<file path="src/rtl/usb_tx_pkg.sv">
// ---------------------------------------------------------------------------
// usb_tx_pkg
// Shared definitions for the USB transmit path (bit stuffer, NRZI encoder).
//   tx_state_e    : bit stuffer sequencing states
//   USB_STUFF_LEN : run of consecutive data 1s that forces a stuff 0
// ---------------------------------------------------------------------------
package usb_tx_pkg;

  localparam int USB_STUFF_LEN = 6;

  typedef enum logic {
    IDLE = 1'b0,
    SEND = 1'b1
  } tx_state_e;

endpackage

</file>
<file path="src/rtl/usb_bit_stuffer.sv">
// ---------------------------------------------------------------------------
// usb_bit_stuffer
// Serializes bytes LSB-first and inserts a 0 after every STUFF_LEN
// consecutive data 1s. Feeds the NRZI encoder (bit_out -> curr_bit,
// bit_valid -> start_encoding). One bit slot per bit_en strobe.
//
// Ports
//   clk, rst     : clock, asynchronous active-high reset
//   bit_en       : bit-rate strobe, one bit slot per high cycle
//   byte_in      : byte to send (LSB first)
//   byte_valid   : byte_in / byte_last valid
//   byte_last    : final byte of the packet
//   byte_ready   : holding register empty (combinational decode of a flop)
//   bit_out      : serial bit
//   bit_valid    : a packet bit is on bit_out
//   stuff_flag   : bit_out is an inserted stuff bit
//   underrun     : one-clock pulse when a slot found no data mid-packet
// ---------------------------------------------------------------------------
module usb_bit_stuffer
  import usb_tx_pkg::*;
#(
  parameter int STUFF_LEN = USB_STUFF_LEN
) (
  input  logic       clk,
  input  logic       rst,
  input  logic       bit_en,
  input  logic [7:0] byte_in,
  input  logic       byte_valid,
  input  logic       byte_last,
  output logic       byte_ready,
  output logic       bit_out,
  output logic       bit_valid,
  output logic       stuff_flag,
  output logic       underrun
);

  localparam int                CNT_W     = $clog2(STUFF_LEN + 1);
  localparam logic [CNT_W-1:0]  STUFF_CNT = CNT_W'(STUFF_LEN);

  tx_state_e        state;
  logic [7:0]       hold_data;
  logic             hold_last;
  logic             hold_full;
  logic [7:0]       shift_reg;
  logic             shift_last;
  logic [2:0]       bit_idx;
  logic [CNT_W-1:0] ones_cnt;
  logic [2:0]       nxt_idx;

  assign byte_ready = !hold_full;
  assign nxt_idx    = bit_idx + 3'd1;

  // Ones run after emitting data bit b: a 1 extends the run, a 0 breaks it.
  function automatic logic [CNT_W-1:0] next_ones(input logic b,
                                                 input logic [CNT_W-1:0] cnt);
    return b ? cnt + CNT_W'(1) : '0;
  endfunction

  // NOTE: all state here uses non-blocking assignments so every flop samples
  // the pre-edge values of the others; blocking would make the ones counter
  // and the shift index see this edge's updates and skew the bit stream.
  always_ff @(posedge clk or posedge rst) begin
    if (rst) begin
      // NOTE: the data registers are reset along with the control flags so a
      // packet cut short by reset leaves nothing behind to be resent.
      state      <= IDLE;
      hold_data  <= '0;
      hold_last  <= 1'b0;
      hold_full  <= 1'b0;
      shift_reg  <= '0;
      shift_last <= 1'b0;
      bit_idx    <= '0;
      ones_cnt   <= '0;
      bit_out    <= 1'b0;
      bit_valid  <= 1'b0;
      stuff_flag <= 1'b0;
      underrun   <= 1'b0;
    end else begin
      underrun <= 1'b0;

      // Capture is independent of bit_en. It can never coincide with a load
      // because a load needs hold_full=1 and capture needs hold_full=0.
      if (byte_valid && byte_ready) begin
        hold_data <= byte_in;
        hold_last <= byte_last;
        hold_full <= 1'b1;
      end

      if (bit_en) begin
        case (state)
          IDLE: begin
            if (hold_full) begin
              state      <= SEND;
              shift_reg  <= hold_data;
              shift_last <= hold_last;
              hold_full  <= 1'b0;
              bit_idx    <= '0;
              bit_out    <= hold_data[0];
              bit_valid  <= 1'b1;
              stuff_flag <= 1'b0;
              ones_cnt   <= next_ones(hold_data[0], '0);
            end
          end

          SEND: begin
            if (ones_cnt == STUFF_CNT) begin
              // Stuff has priority even after the final data bit, so a run
              // ending the packet is still closed before bit_valid drops.
              bit_out    <= 1'b0;
              stuff_flag <= 1'b1;
              ones_cnt   <= '0;
            end else if (bit_idx != 3'd7) begin
              bit_idx    <= nxt_idx;
              bit_out    <= shift_reg[nxt_idx];
              stuff_flag <= 1'b0;
              ones_cnt   <= next_ones(shift_reg[nxt_idx], ones_cnt);
            end else if (shift_last) begin
              state      <= IDLE;
              shift_last <= 1'b0;
              bit_out    <= 1'b0;
              bit_valid  <= 1'b0;
              stuff_flag <= 1'b0;
              ones_cnt   <= '0;
            end else if (hold_full) begin
              // Back-to-back byte: the ones run carries across the boundary.
              shift_reg  <= hold_data;
              shift_last <= hold_last;
              hold_full  <= 1'b0;
              bit_idx    <= '0;
              bit_out    <= hold_data[0];
              stuff_flag <= 1'b0;
              ones_cnt   <= next_ones(hold_data[0], ones_cnt);
            end else begin
              state      <= IDLE;
              shift_last <= 1'b0;
              bit_out    <= 1'b0;
              bit_valid  <= 1'b0;
              stuff_flag <= 1'b0;
              ones_cnt   <= '0;
              underrun   <= 1'b1;
            end
          end

          default: state <= IDLE;
        endcase
      end
    end
  end

endmodule

</file>
<file path="config.mk">
export PLATFORM = ihp-sg13g2
export DESIGN_NAME = usb_bit_stuffer
export DESIGN_NICKNAME = d
export VERILOG_FILES = /design/src/rtl/usb_tx_pkg.sv /design/src/rtl/usb_bit_stuffer.sv
export SDC_FILE = /design/constraint.sdc
export NUM_CORES = 1
export LEC_CHECK = 0
export BUFFER_PORTS_ARGS = -buffer_cell sg13g2_buf_2
export CAP_MARGIN = 20
export CELL_PAD_IN_SITES_DETAIL_PLACEMENT = 0
export CELL_PAD_IN_SITES_GLOBAL_PLACEMENT = 1
export CORE_MARGIN = 24
export CORE_UTILIZATION = 45
export DETAILED_ROUTE_END_ITERATION = 10
export PLACE_DENSITY_LB_ADDON = 0.1
export SLEW_MARGIN = 15
export SYNTH_ARGS = -nofsm -noshare
export SYNTH_HDL_FRONTEND = slang
export SYNTH_SLANG_ARGS = --single-unit
export TNS_END_PERCENT = 30
</file>
<file path="constraint.sdc">
create_clock -name clk -period 2.15 [get_ports clk]
set_clock_uncertainty 0.2 [all_clocks]
set_input_delay 0 -clock clk [delete_from_list [all_inputs] [get_ports clk]]
set_output_delay 0 -clock clk [all_outputs]
set_load 0.01 [all_outputs]
</file>
<file path="ihp-sg13g2_excerpts/config.mk">
# Excerpt of ihp-sg13g2/config.mk
# The design's config.mk overrides what is set with ?=.
export DONT_USE_CELLS += \
sg13g2_lgcp_1 \
sg13g2_sighold \
sg13g2_slgcp_1 \
sg13g2_dfrbp_2
export MIN_ROUTING_LAYER    ?= Metal2
export MAX_ROUTING_LAYER    ?= Metal5
</file>
<file path="ihp-sg13g2_excerpts/tech.lef">
# Excerpt of ihp-sg13g2/lef/sg13g2_tech.lef
LAYER Metal2
  TYPE ROUTING ;
  DIRECTION VERTICAL ;
  PITCH 0.48 ;
  WIDTH 0.20 ;
END Metal2
LAYER Metal3
  TYPE ROUTING ;
  DIRECTION HORIZONTAL ;
  PITCH 0.42 ;
  WIDTH 0.20 ;
END Metal3
LAYER Metal4
  TYPE ROUTING ;
  DIRECTION VERTICAL ;
  PITCH 0.48 ;
  WIDTH 0.20 ;
END Metal4
LAYER Metal5
  TYPE ROUTING ;
  DIRECTION HORIZONTAL ;
  PITCH 0.42 ;
  WIDTH 0.20 ;
END Metal5
# Excerpt of ihp-sg13g2/lef/sg13g2_stdcell.lef
SITE CoreSite
  CLASS CORE ;
  SIZE 0.48 BY 3.78 ;
END CoreSite
</file>
<file path="ihp-sg13g2_excerpts/setRC.tcl">
# Excerpt of ihp-sg13g2/setRC.tcl
# kohm/um and pF/um, for estimates until the routed wires are extracted.
set_layer_rc -layer Metal2 -resistance 2.53519E-03 -capacitance 1.69121E-04
set_layer_rc -layer Metal3 -resistance 1.54329E-03 -capacitance 1.82832E-04
set_layer_rc -layer Metal4 -resistance 6.31424E-04 -capacitance 1.66454E-04
set_layer_rc -layer Metal5 -resistance 6.84051E-04 -capacitance 8.57431E-05
set_wire_rc -signal -resistance 2.07259E-03 -capacitance 1.73072E-04
set_wire_rc -clock -resistance 2.48603E-03 -capacitance 1.44812E-04
</file>
<file path="ihp-sg13g2_excerpts/cells.lib">
/* An excerpt, not the whole library; the values are those that the flow read. Cells: for some kinds
   of gate, the type with the most total area after synthesis of run 1. It also covers part of the
   worst setup path after synthesis of run 1. Delay tables are given for some arcs of that path, cut
   to the rows and columns near its slews and loads. Where several tables fit an arc's edges, the
   slowest sets its delay; tables that set no delay on this path are left out. Other cells,
   attributes and tables are omitted. */
/* ihp-sg13g2/lib/sg13g2_stdcell_typ_1p20V_25C.lib */
library (sg13g2_stdcell_typ_1p20V_25C) {
  delay_model : table_lookup;
  capacitive_load_unit (1,pf);
  leakage_power_unit : "1pW";
  time_unit : "1ns";
  voltage_unit : "1V";
  nom_temperature : 25;
  nom_voltage : 1.2;
  operating_conditions (sg13g2_stdcell_typ_1p20V_25C) {
    process : 1;
    temperature : 25;
    voltage : 1.2;
  }
  lu_table_template (TIMING_DELAY_7x7ds1) {
    variable_1 : input_net_transition;
    variable_2 : total_output_net_capacitance;
  }
  cell (sg13g2_dfrbpq_1) {
    area : 48.9888;
    cell_leakage_power : 510.516;
    pin (Q) {
      direction : "output";
      function : "IQ";
      max_capacitance : 0.3;
      timing () {
        related_pin : "CLK";
        timing_sense : non_unate;
        timing_type : rising_edge;
        cell_rise (TIMING_DELAY_7x7ds1) {
          index_1 ("0.0186, 0.0966");
          index_2 ("0.001, 0.0234");
          values ( \
            "0.156312, 0.221556", \
            "0.193883, 0.259702" \
          );
        }
      }
    }
    pin (CLK) {
      direction : "input";
      capacitance : 0.00276968;
      rise_capacitance : 0.00296935;
      fall_capacitance : 0.00253673;
    }
    pin (D) {
      direction : "input";
      capacitance : 0.00141962;
      rise_capacitance : 0.00140953;
      fall_capacitance : 0.00142972;
    }
    pin (RESET_B) {
      direction : "input";
      capacitance : 0.00508666;
      rise_capacitance : 0.00509659;
      fall_capacitance : 0.00507838;
    }
    ff (IQ,IQN) {
      clear : "RESET_B'";
      clocked_on : "CLK";
      next_state : "D";
    }
  }
  cell (sg13g2_mux2_1) {
    area : 18.144;
    cell_leakage_power : 246.339;
    pin (X) {
      direction : "output";
      function : "(!S*A0)+(S*A1)";
      max_capacitance : 0.3;
      timing () {
        related_pin : "S";
        timing_sense : negative_unate;
        timing_type : combinational;
        when : "(A0 * !A1)";
        cell_fall (TIMING_DELAY_7x7ds1) {
          index_1 ("0.174, 0.3294");
          index_2 ("0.001, 0.0234");
          values ( \
            "0.193266, 0.259153", \
            "0.223782, 0.289763" \
          );
        }
      }
    }
    pin (A0) {
      direction : "input";
      capacitance : 0.00278055;
      rise_capacitance : 0.00282301;
      fall_capacitance : 0.00273808;
    }
    pin (A1) {
      direction : "input";
      capacitance : 0.00288461;
      rise_capacitance : 0.0029269;
      fall_capacitance : 0.00284232;
    }
    pin (S) {
      direction : "input";
      capacitance : 0.00505031;
      rise_capacitance : 0.00509659;
      fall_capacitance : 0.00500403;
    }
  }
  cell (sg13g2_nand2_1) {
    area : 7.2576;
    cell_leakage_power : 81.2456;
    pin (Y) {
      direction : "output";
      function : "!(A*B)";
      max_capacitance : 0.3;
    }
    pin (A) {
      direction : "input";
      capacitance : 0.00288593;
      rise_capacitance : 0.00292764;
      fall_capacitance : 0.00284422;
    }
    pin (B) {
      direction : "input";
      capacitance : 0.00297812;
      rise_capacitance : 0.00309603;
      fall_capacitance : 0.0028602;
    }
  }
  cell (sg13g2_nand3b_1) {
    area : 12.7008;
    pin (Y) {
      direction : "output";
      function : "!(!A_N*B*C)";
      max_capacitance : 0.3;
      timing () {
        related_pin : "A_N";
        timing_sense : positive_unate;
        timing_type : combinational;
        cell_rise (TIMING_DELAY_7x7ds1) {
          index_1 ("0.0186, 0.0966");
          index_2 ("0.001, 0.0234, 0.039");
          values ( \
            "0.0549079, 0.1195, 0.162832", \
            "0.088347, 0.153572, 0.19705" \
          );
        }
      }
    }
    pin (A_N) {
      direction : "input";
      capacitance : 0.00222256;
      rise_capacitance : 0.00225252;
      fall_capacitance : 0.00219259;
    }
    pin (B) {
      direction : "input";
      capacitance : 0.00297309;
      rise_capacitance : 0.00307879;
      fall_capacitance : 0.00286738;
    }
    pin (C) {
      direction : "input";
      capacitance : 0.00298984;
      rise_capacitance : 0.00311115;
      fall_capacitance : 0.00286853;
    }
  }
  cell (sg13g2_nor3_2) {
    area : 16.3296;
    pin (Y) {
      direction : "output";
      function : "!(A+B+C)";
      max_capacitance : 0.6;
      timing () {
        related_pin : "B";
        timing_sense : negative_unate;
        timing_type : combinational;
        cell_rise (TIMING_DELAY_7x7ds1) {
          index_1 ("0.0966, 0.174, 0.3294");
          index_2 ("0.001, 0.0468, 0.078");
          values ( \
            "0.0892436, 0.298488, 0.43628", \
            "0.103805, 0.324675, 0.46273", \
            "0.121817, 0.374676, 0.516109" \
          );
        }
      }
    }
    pin (A) {
      direction : "input";
      capacitance : 0.00575969;
      rise_capacitance : 0.00569391;
      fall_capacitance : 0.00582547;
    }
    pin (B) {
      direction : "input";
      capacitance : 0.0057518;
      rise_capacitance : 0.00575015;
      fall_capacitance : 0.00575344;
    }
    pin (C) {
      direction : "input";
      capacitance : 0.00557185;
      rise_capacitance : 0.00574315;
      fall_capacitance : 0.00540054;
    }
  }
  cell (sg13g2_o21ai_1) {
    area : 9.072;
    cell_leakage_power : 126.64;
    pin (Y) {
      direction : "output";
      function : "!((A1+A2)*B1)";
      max_capacitance : 0.3;
    }
    pin (A1) {
      direction : "input";
      capacitance : 0.00337155;
      rise_capacitance : 0.00346418;
      fall_capacitance : 0.00327892;
    }
    pin (A2) {
      direction : "input";
      capacitance : 0.0033406;
      rise_capacitance : 0.00352754;
      fall_capacitance : 0.00315366;
    }
    pin (B1) {
      direction : "input";
      capacitance : 0.00320963;
      rise_capacitance : 0.00329962;
      fall_capacitance : 0.00311964;
    }
  }
}
</file>
**Yosys cells after proc, flatten, opt, wreduce, memory -nomap -nowiden**

Index checks and enable logic that the tools add are counted.

- Register bits: 30
- Output and inout bits: 5
- Input port bits: 13
- Word-level logic and storage cells: 91

- Reduce and logical (&&, ||, !) cells: 7
- Mux-type cells: 60
- Bitwise logic cells: 1
- Equal/unequal tests: 8
- Add/subtract/negate cells: 2
- $lt $le $gt $ge: 1

Operators by type and width:

| kind | count |
|---|---|
| two-way mux 1 bit | 35 |
| two-way mux 3 bit | 11 |
| two-way mux 8 bit | 4 |
| one-hot mux 8 bit (2 select lines) | 1 |
| one-hot mux 1 bit (2 select lines) | 6 |
| one-hot mux 3 bit (2 select lines) | 2 |
| != test 2 bit, second input constant | 4 |
| AND reduction 4 bit | 2 |
| adder 3 x 1 -> 3 bit, second input constant | 2 |
| != test 3 x 2 -> 1 bit, second input constant | 2 |
| AND reduction 5 bit | 1 |
| less-than comparator 3 x 4 -> 1 bit, second input constant | 1 |
| binary-select mux 1 bit (select 3 bit) | 1 |
| == test 3 bit, second input constant | 1 |
| != test 3 bit, second input constant | 1 |
| AND reduction 3 bit | 1 |
| AND reduction 2 bit | 1 |
| logical AND 1 bit | 1 |
| zero test 1 bit | 1 |
| inverter 1 bit | 1 |

**Longest topological paths before layout**

Gate-level depths: netlist of run 1.

- Depth after elaboration: 9
- Mapped depth: 6
- Gate-level depth less buffers: 5

**Least setup slack after synthesis of run 1**

Ideal clock, no wire load.

- Path kind: reg-to-reg
- From: register ones_cnt[0]
- To: register shift_reg[1]
- Required time: 1828 ps
- Period minus slack after synthesis: 1282 ps
- Arrival: 960 ps
- Path slack: 868 ps
- Library setup time: 122 ps
- Path buffers: 0
- Stages on the path, launching flop included: 5
- Cell sequence: dfrbpq_1 nand3b_1 o21ai_1 nor3_2 mux2_1

- Word-level cells in the longest chain between the ends: 3

Ends and longest elaborated chain:

| what | line | text |
|---|---|---|
| start, declared | usb_bit_stuffer.sv:47 | `logic [CNT_W-1:0] ones_cnt;` |
| start signal, assigned | usb_bit_stuffer.sv:101 | `ones_cnt <= next_ones(hold_data[0], '0);` |
| start signal, assigned | usb_bit_stuffer.sv:116 | `ones_cnt <= next_ones(shift_reg[nxt_idx], ones_cnt);` |
| start signal, assigned | usb_bit_stuffer.sv:132 | `ones_cnt <= next_ones(hold_data[0], ones_cnt);` |
| == test 3 bit | usb_bit_stuffer.sv:106 | `if (ones_cnt == STUFF_CNT) begin` |
| != test 2 bit (no source line) | - |  |
| AND reduction 4 bit (no source line) | - |  |
| end signal, assigned | usb_bit_stuffer.sv:94 | `shift_reg <= hold_data;` |
| end signal, assigned | usb_bit_stuffer.sv:126 | `shift_reg <= hold_data;` |
| end, declared | usb_bit_stuffer.sv:44 | `logic [7:0] shift_reg;` |

Every way passes these cells.
A chain may end at the register's enable or synchronous reset.

**Worst setup path in the final report of run 1**

- From: register ones_cnt[0]
- To: register hold_full

- Word-level cells in the longest chain between the ends: 4

Ends and longest elaborated chain:

| what | line | text |
|---|---|---|
| == test 3 bit | usb_bit_stuffer.sv:106 |  |
| two-way mux 1 bit | usb_bit_stuffer.sv:106 |  |
| one-hot mux 1 bit (2 select lines) | usb_bit_stuffer.sv:90 | `case (state)` |
| two-way mux 1 bit | usb_bit_stuffer.sv:89 | `if (bit_en) begin` |
| end signal, assigned | usb_bit_stuffer.sv:86 | `hold_full <= 1'b1;` |
| end signal, assigned | usb_bit_stuffer.sv:96 | `hold_full <= 1'b0;` |
| end signal, assigned | usb_bit_stuffer.sv:128 | `hold_full <= 1'b0;` |
| end, declared | usb_bit_stuffer.sv:43 | `logic hold_full;` |

Every way passes these cells.

**Cells and area after synthesis of run 1, for the excerpt's cell types**

Instances and area:

| library cell | count | area of all instances (um^2) |
|---|---|---|
| dfrbpq_1 | 29 | 1420.7 |
| mux2_1 | 19 | 344.7 |
| o21ai_1 | 15 | 136.1 |
| nand2_1 | 18 | 130.6 |
| nor3_2 | 1 | 16.3 |
| nand3b_1 | 1 | 12.7 |
| other types (17) | 55 | 493.4 |
| total | 138 | 2554.5 |

**Slew, load and delay along the worst setup path after synthesis of run 1**

Ideal clock, no wire load.

- Path kind: reg-to-reg
- Clock arrival at the launching flip-flop: 0.0000 ns

Arcs:

| library cell | timing arc | edge in and out | input slew (ns) | fanout | load (pF) | arc delay (ns) | arrival at the output (ns) |
|---|---|---|---|---|---|---|---|
| dfrbpq_1 | CLK -> Q | rise -> rise | 0.0000 | 7 | 0.0203 | 0.2033 | 0.2033 |
| nand3b_1 | A_N -> Y | rise -> rise | 0.0911 | 4 | 0.0130 | 0.1210 | 0.3243 |
| o21ai_1 | A2 -> Y | rise -> fall | 0.0795 | 5 | 0.0177 | 0.1346 | 0.4590 |
| nor3_2 | B -> Y | fall -> rise | 0.1230 | 9 | 0.0416 | 0.2831 | 0.7420 |
| mux2_1 | S -> X | rise -> fall | 0.2924 | 1 | 0.0014 | 0.2178 | 0.9598 |

- Arrival: 0.9598 ns
- Required time: 1.8283 ns
- Path slack: 0.8685 ns

==> results of run 1 <==
## what timing repair did
action,in CTS,in global routing
endpoints found under the hold margin,18,0
endpoints found under the setup margin,0,0
hold buffers,13,0
## cell usage after synthesis (all sizes together)
cell / count
nand2: 18
nor4: 6
nor3: 4
a22oi: 4
inv: 12
o21ai: 15
buf: 5
nand3b: 1
a21o: 1
mux2: 19
dfrbpq: 29
or2: 2
and2: 1
nor2b: 2
a21oi: 7
nand2b: 1
nor2: 1
and3: 1
nand4: 3
nand3: 6
## routing by layer
layer	vias up	part of all wire	GRT usage
Metal5	-	0	0
Metal4	0	0.014	0
Metal3	10	0.42	0.06520
Metal2	505	0.57	0.1116
Metal1	608	-	-
## cell families (layout without fill, tap and decap cells)
group	count (synthesis)	in the layout	synth area share
compound gates	27	27	0.1001
buf+inv	17	65	0.04688
flops	29	29	0.5561
mux	19	19	0.1350
simple gates	46	46	0.1619
## path summary, 6_finish.rpt
path	startpoint	to
min in group asynchronous	rst	shift_reg[5]
setup / recovery	ones_cnt[0]	hold_full
setup reg to reg	ones_cnt[0]	hold_full
hold / removal	stuff_flag	stuff_flag
hold reg to reg	stuff_flag	stuff_flag
max in group asynchronous	rst	hold_last
## layout make-up
class | count | area [sq um]
inverter | 12 | 65.32
sequential | 29 | 1421
multi-input combinational | 92 | 1014
clock inverter | 3 | 16.33
timing repair buffer | 41 | 446.3
fill | 293 | 2284
clock buffer | 9 | 130.6
## worst max-delay path: cells and delay by family, from the launching register on
kind | cells | cell delay [ns]
AOI/OAI and AO/OA | 2 | 0.38
buffers and inverters | 1 | 0.38
and+or+nand+nor | 2 | 0.30
DFF | 1 | 0.23
## layout by cell type, fill, tap and decap left out, types with 4 or more instances in the layout
cell,instances
a21oi_1,7
a22oi_1,4
buf_1,11
buf_2,17
buf_4,9
dfrbpq_1,29
dlygate4sd3_1,13
inv_1,15
mux2_1,19
nand2_1,18
nand3_1,6
nor4_1,6
o21ai_1,15
## power breakdown
| part | internal, mW | switching, mW |
|---|---|---|
| clock network | 0.157 | 0.126 |
| logic | 0.268 | 0.246 |
| registers | 1.05 | 0.104 |
| total | 1.48 | 0.476 |
## through the flow
stage | hold WS [ns] | util
after floorplan | -0.08989 | -
after global placement | -0.01195 | 0.5084
after detailed placement | -0.01058 | 0.5084
after CTS | 0.08845 | 0.5752
after global routing | 0.1134 | 0.5752
final | 0.08421 | 0.5752
==> metrics list, run 1 <==
* Average wire per cell in the routed design: 23.29 um
- The routed layout has 1123 vias.
* Peak fanout along the critical path: 7
- Achievable clock frequency: 623.9 MHz
* Peak supply drop: 0.003133 V
* Final routed DRC violation total: 0
* Total power density per cell area: 631.0 mW/mm^2
* Pin count of the biggest net entering global routing: 9
* Final count of negative-setup-slack endpoints: 0
- Summing every instance area after synthesis gives 0.002555 sq mm.
- Max-capacitance violation count: 0
- Post-CTS timing repair inserted 0 buffers for setup.
- Metal2 layer wirelength in the final routing: 2452 um
* Final worst slack: 0.5472 ns
- Relative slew slack: 0.8427
- In this run the count of I/O pins placed on the die edge is 18.
- Area post-placement: 0.002734 sq mm
* Tap cells: 0
- In this run the mean area of a mapped cell was 18.51 sq um.
- Worst hold path cell count: 2
- Number of buffers inserted during clock tree synthesis: 9
* GR Util All Layers: 0.04282
- Maximum number of buffers from clock root to sink: 2
- Post-synthesis sequential area ratio: 0.5561
* Die Y-Extent: 123.3 um
- The flow ran to the end, and the final reports show no timing, DRC or antenna violations.
- Counting tap cells, the placed design contains a total of 161 instances.
* Highest-delay cell along the critical path: dlygate4sd3_1
- RePlAce Congestion: 0.4663
* Worst EP required: 2.05 ns
* Number of buffers inserted by port buffering: 17
- PnR Total Power: 1.952 mW
* Yosys top cell area share: 0.5561
* Synth area leaders: dfrbpq_1 (56%), mux2_1 (13%), o21ai_1 (5.3%)
- The clock period could shrink to 1.603 ns.
- The critical path is of the reg2reg type.
* CP cell instances: nand3b_1, o21ai_1, nor3_2, a21oi_1, dlygate4sd3_1
- Area grow syn2layout: 21.09%
- TritonCTS built the clock tree.
- Final cycle utilization of the critical path: 0.7455
- Seq cells post-synth: 29
* Setup TNS after final layout: 0 ns
* Number of standard-cell rows in the floorplan: 19
- The largest total area in the synthesized netlist belongs to dfrbpq_1.
- The path class of the tightest hold or removal check is reg2reg.
- Number of nets with antenna violations after routing: 0
* Post-route cell area: 0.003094 sq mm
- Clock latency of the later-clocked register in the worst-skew pair: 0.21 ns
- Final cell count without fillers: 186
* Path depth of the worst reg2reg path: 5
* Clock transition at the registers of the reported paths: 0.04 ns
- The first global-routing pass estimated 7329 um of wire.
* Pins over their slew limit: 0
* Worst Max-Slew Pin Slew: 0.3943 ns
- In this design, the stage delay of the slowest critical-path cell is 0.38 ns.
* Number of warnings issued by yosys: 1
- Die area: 0.01521 sq mm
* Horizontal die dimension: 123.3 um
* Master cell of the clock root buffer: buf_4
- Number of iterations in the first detailed-routing pass: 4
- In this run the standard cell core region covers 0.005378 sq mm.
- OpenSTA, run right after detailed placement, puts the worst setup slack at 0.6458 ns.
* Count of routing violations after the opening detailed-route iteration: 73
- The number of antenna diodes in the final layout is 0.
- RSZ-0062 raised after global routing: no
- After detailed routing, the Metal3 layer carries 1820 um of wire.
- The clock tree synthesis step divided the H-tree into 3 levels.
* Flop-to-flop setup slack: 0.55 ns
- Static Leak: 160.8 nW
* Number of sinks driven by the clock tree: 29
* Drt via density: 6.038
- Number of flip-flops in the largest register: 8
- Critical path arrival: 1.50 ns
- Nets: 198
- Nature of the critical path startpoint: register
- Post-CTS repair changed the size of 0 cells.
- The initial utilization of the core area, before any placement, comes to 0.4750.
- Aggregate global routing overflow: 0
* Post-synthesis net count: 151
* Initial antenna violation count: 0
- Placed wire-length estimate: 3204 um
- For this block, the routed nets add up to 4332 um of wire.
* Pins over their fanout limit: 0
* Synth unique cells: 23
- The routed design uses 59 um of Metal4 wire.
* Kind of capture point of the worst setup path: register
* Fraction of layout instances using a drive strength above 1: 0.1452
- Synthesis produced a netlist whose cell count is 138.
- The hold violation count in the final report came to 0.
- Number of global-route vias before repair: 1206
(Power assumes the default switching activity.)
==> inputs of run 2 (changes only) <==
clock period = 1.5 ns   (was 2.15 ns; I/O delays follow)
==> run 2 against run 1 <==
Net effect:
- fmax grew 15%
- critical endpoint is now bit_out
- cell count grew 0.54%
- count of clock-buffer cells in the layout stayed put
- register-to-register slack got worse by 0.45 ns
- critical path type unchanged
- cell area unchanged
- core utilization stayed put
- clock power grew 42%
- sequential cell count is the same
==> metrics list, run 2 (synthesis results as in run 1) <==
- Result of the run: finished clean
- Path depth of the worst reg2reg path: 6 (+1)
* Fraction of layout instances using a drive strength above 1: 0.1497 (+0.004571)
- The total number of vias was 1149 (+2.3%).
- Number of global-route vias before repair: 1207 (+0.083%)
- Placed wire-length estimate: 3192 um (-0.36%)
- Average wire per cell in the routed design: 22.14 um (-4.9%)
- Nature of the critical path startpoint: register
* Setup TNS after final layout: 0 ns (unchanged)
- The number of primary I/O pins was 18 (unchanged).
* Number of nets with antenna violations after routing: 0 (unchanged)
- Pin count of the biggest net entering global routing: 9 (unchanged)
- The per-cell via count in the routed design was 6.144 (+1.8%).
- The worst setup path is captured at a register.
- Core footprint: 0.005378 sq mm (unchanged)
- The tightest min-delay check is of the reg2reg type.
- The startpoint identified for the worst register-to-register timing path is bit_idx[1].
- The final count of pins violating max slew came to 0 (unchanged).
- The worst supply voltage drop on vdd came to 0.009684 V (+210%).
- Nets: 199 (+0.51%)
- Final routed DRC violation total: 0 (unchanged)
- The number of placed cells counting well taps was 163 (+1.2%).
- Count of routing violations after the opening detailed-route iteration: 74 (+1.4%)
* Routed WL: 4140 um (-4.4%)
* Metal2 Use GR: 0.1020 (-0.009627)
- Number of iterations in the first detailed-routing pass: 4 (unchanged)
- Static Leak: 162.3 nW (+0.93%)
* N_diodes: 0 (unchanged)
- In this run the clock root is driven by a buf_4.
- Die area: 0.01521 sq mm (unchanged)
- The final RePlAce weighted congestion came to 0.4663 (unchanged).
- Clock latency of the later-clocked register in the worst-skew pair: 0.21 ns (about the same)
* Final cycle utilization of the critical path: 0.9328 (+0.1873)
- The largest fanout on the critical path was 6 (-1).
* Worst EP required: 1.39 ns (-0.66 ns)
- Number of standard-cell rows in the floorplan: 19 (unchanged)
- The floorplan die width was 123.3 um (unchanged).
* Aggregate global routing overflow: 0 (unchanged)
- The Metal4 track demand over resource in global routing is 0 (unchanged).
- The hold violation count in the final report came to 0 (unchanged).
- The quantity of gates resized following cts was 0 (unchanged).
- Post-cts hold buffer count: 12 (-1)
* Worst hold path cell count: 2 (unchanged)
- Number of sinks driven by the clock tree: 29 (unchanged)
- Metal3 track demand over resource in global routing: 0.06175 (-0.003444)
- The layout filler cell count is 285 (-2.7%).
- Number of H-tree levels: 3 (unchanged)
- Maximum number of buffers from clock root to sink: 2 (unchanged)
- The first-pass GRT wire length was 6840 um (-6.7%).
- In the layout the commonest cells are dfrbpq_1 (29), mux2_1 (19), nand2_1 (18), buf_2 (18).
- Number of buffers inserted during clock tree synthesis: 9 (unchanged)
* Clock tree from TritonCTS: built
- RSZ-0062 raised after global routing: no
- Worst min-delay path startpoint: stuff_flag
- The number of port buffers is 17 (unchanged).
- The initial antenna violation count is 0 (unchanged).
- Critical Path Source: bit_idx[1]
- The slew at the pin with the worst max-slew slack was 0.3646 ns (-0.02968 ns).
* Final count of negative-setup-slack endpoints: 0 (unchanged)
* Worst Setup Path Type: reg2reg
* Tap cells: 0 (unchanged)
* Achievable clock frequency: 714.7 MHz (+15%)
- The time the worst path needs with I/O delays and setup is 1.399 ns (-0.2036 ns).
* Final cell count without fillers: 187 (+0.54%)
- The arrival time of the worst setup path was 1.28 ns (-0.22 ns).
* Clock transition at the registers of the reported paths: 0.04 ns (about the same)
- Pins over their fanout limit: 0 (unchanged)
* Relative slew slack: 0.8546 (+0.01184)
* Initial core utilization: 0.4750 (unchanged)
- Setup repair bufs after CTS: 0 (unchanged)
- The max capacitance violation total came to 0 (unchanged).
* Most common cell after layout, fill and taps aside: dfrbpq_1
- The vertical die dimension was 123.3 um (unchanged).
- Layer with the highest usage: Metal2
- The global router's overall resource usage was 0.03975 (-0.003072).
- The number of flip-flops under the largest register name is 8 (unchanged).
- The layout overhead on the synthesized area is 21.09% (unchanged).
- Total power density per cell area: 899.5 mW/mm^2 (+43%)
[run 2: per-stage QoR]
step / area [sq um] / total power, mW / util / hold slack [ns] / worst slack [ns]
2_1_floorplan: 2555 / 2.201 / - / -0.08989 / 0.2185
3_3_place_gp: 2751 / 2.363 / 0.5115 / -0.01135 / 0.1079
3_5_place_dp: 2751 / 2.377 / 0.5115 / -0.01003 / 0.1252
4_1_cts: 3094 / 2.800 / 0.5752 / 0.09087 / 0.1163
5_1_grt: 3094 / 2.949 / 0.5752 / 0.1111 / 0.01399
6_report: 3094 / 2.783 / 0.5752 / 0.08750 / 0.1008
[run 2: where the power goes]
group / internal (mW) / switching [mW]
clock: 0.225 / 0.177
sequential: 1.51 / 0.157
combinational: 0.376 / 0.341
total: 2.11 / 0.675
[run 2: final cells by class]
cell class                 count  area, sq um  share of cell area
clock inverter                 3        16.33            0.005279
timing repair buffer          42        446.3              0.1443
inverter                      12        65.32             0.02111
sequential                    29         1421              0.4592
clock buffer                   9        130.6             0.04223
multi-input combinational     92         1014              0.3279
[run 2: final timing paths]
kind | endpoint | slack (ns)
setup / recovery | bit_out | 0.10
hold / removal | stuff_flag | 0.09
setup reg to reg | bit_out | 0.10
hold reg to reg | stuff_flag | 0.09
max in group asynchronous | ones_cnt[0] | 0.51
min in group asynchronous | hold_data[7] | 0.31
[run 2: critical path, stage by stage, from the launching register on]
cell and delay, ns:
dfrbpq_1 0.24, buf_1 0.14, mux2_1 0.18, o21ai_1 0.09
nand4_1 0.23, a21oi_1 0.12, o21ai_1 0.08
[run 2: per-layer routing]
metal   wire length [um]  up-vias
Metal1                 -      607
Metal5                 0        -
Metal3              1773       19
Metal4                71        0
Metal2              2295      523
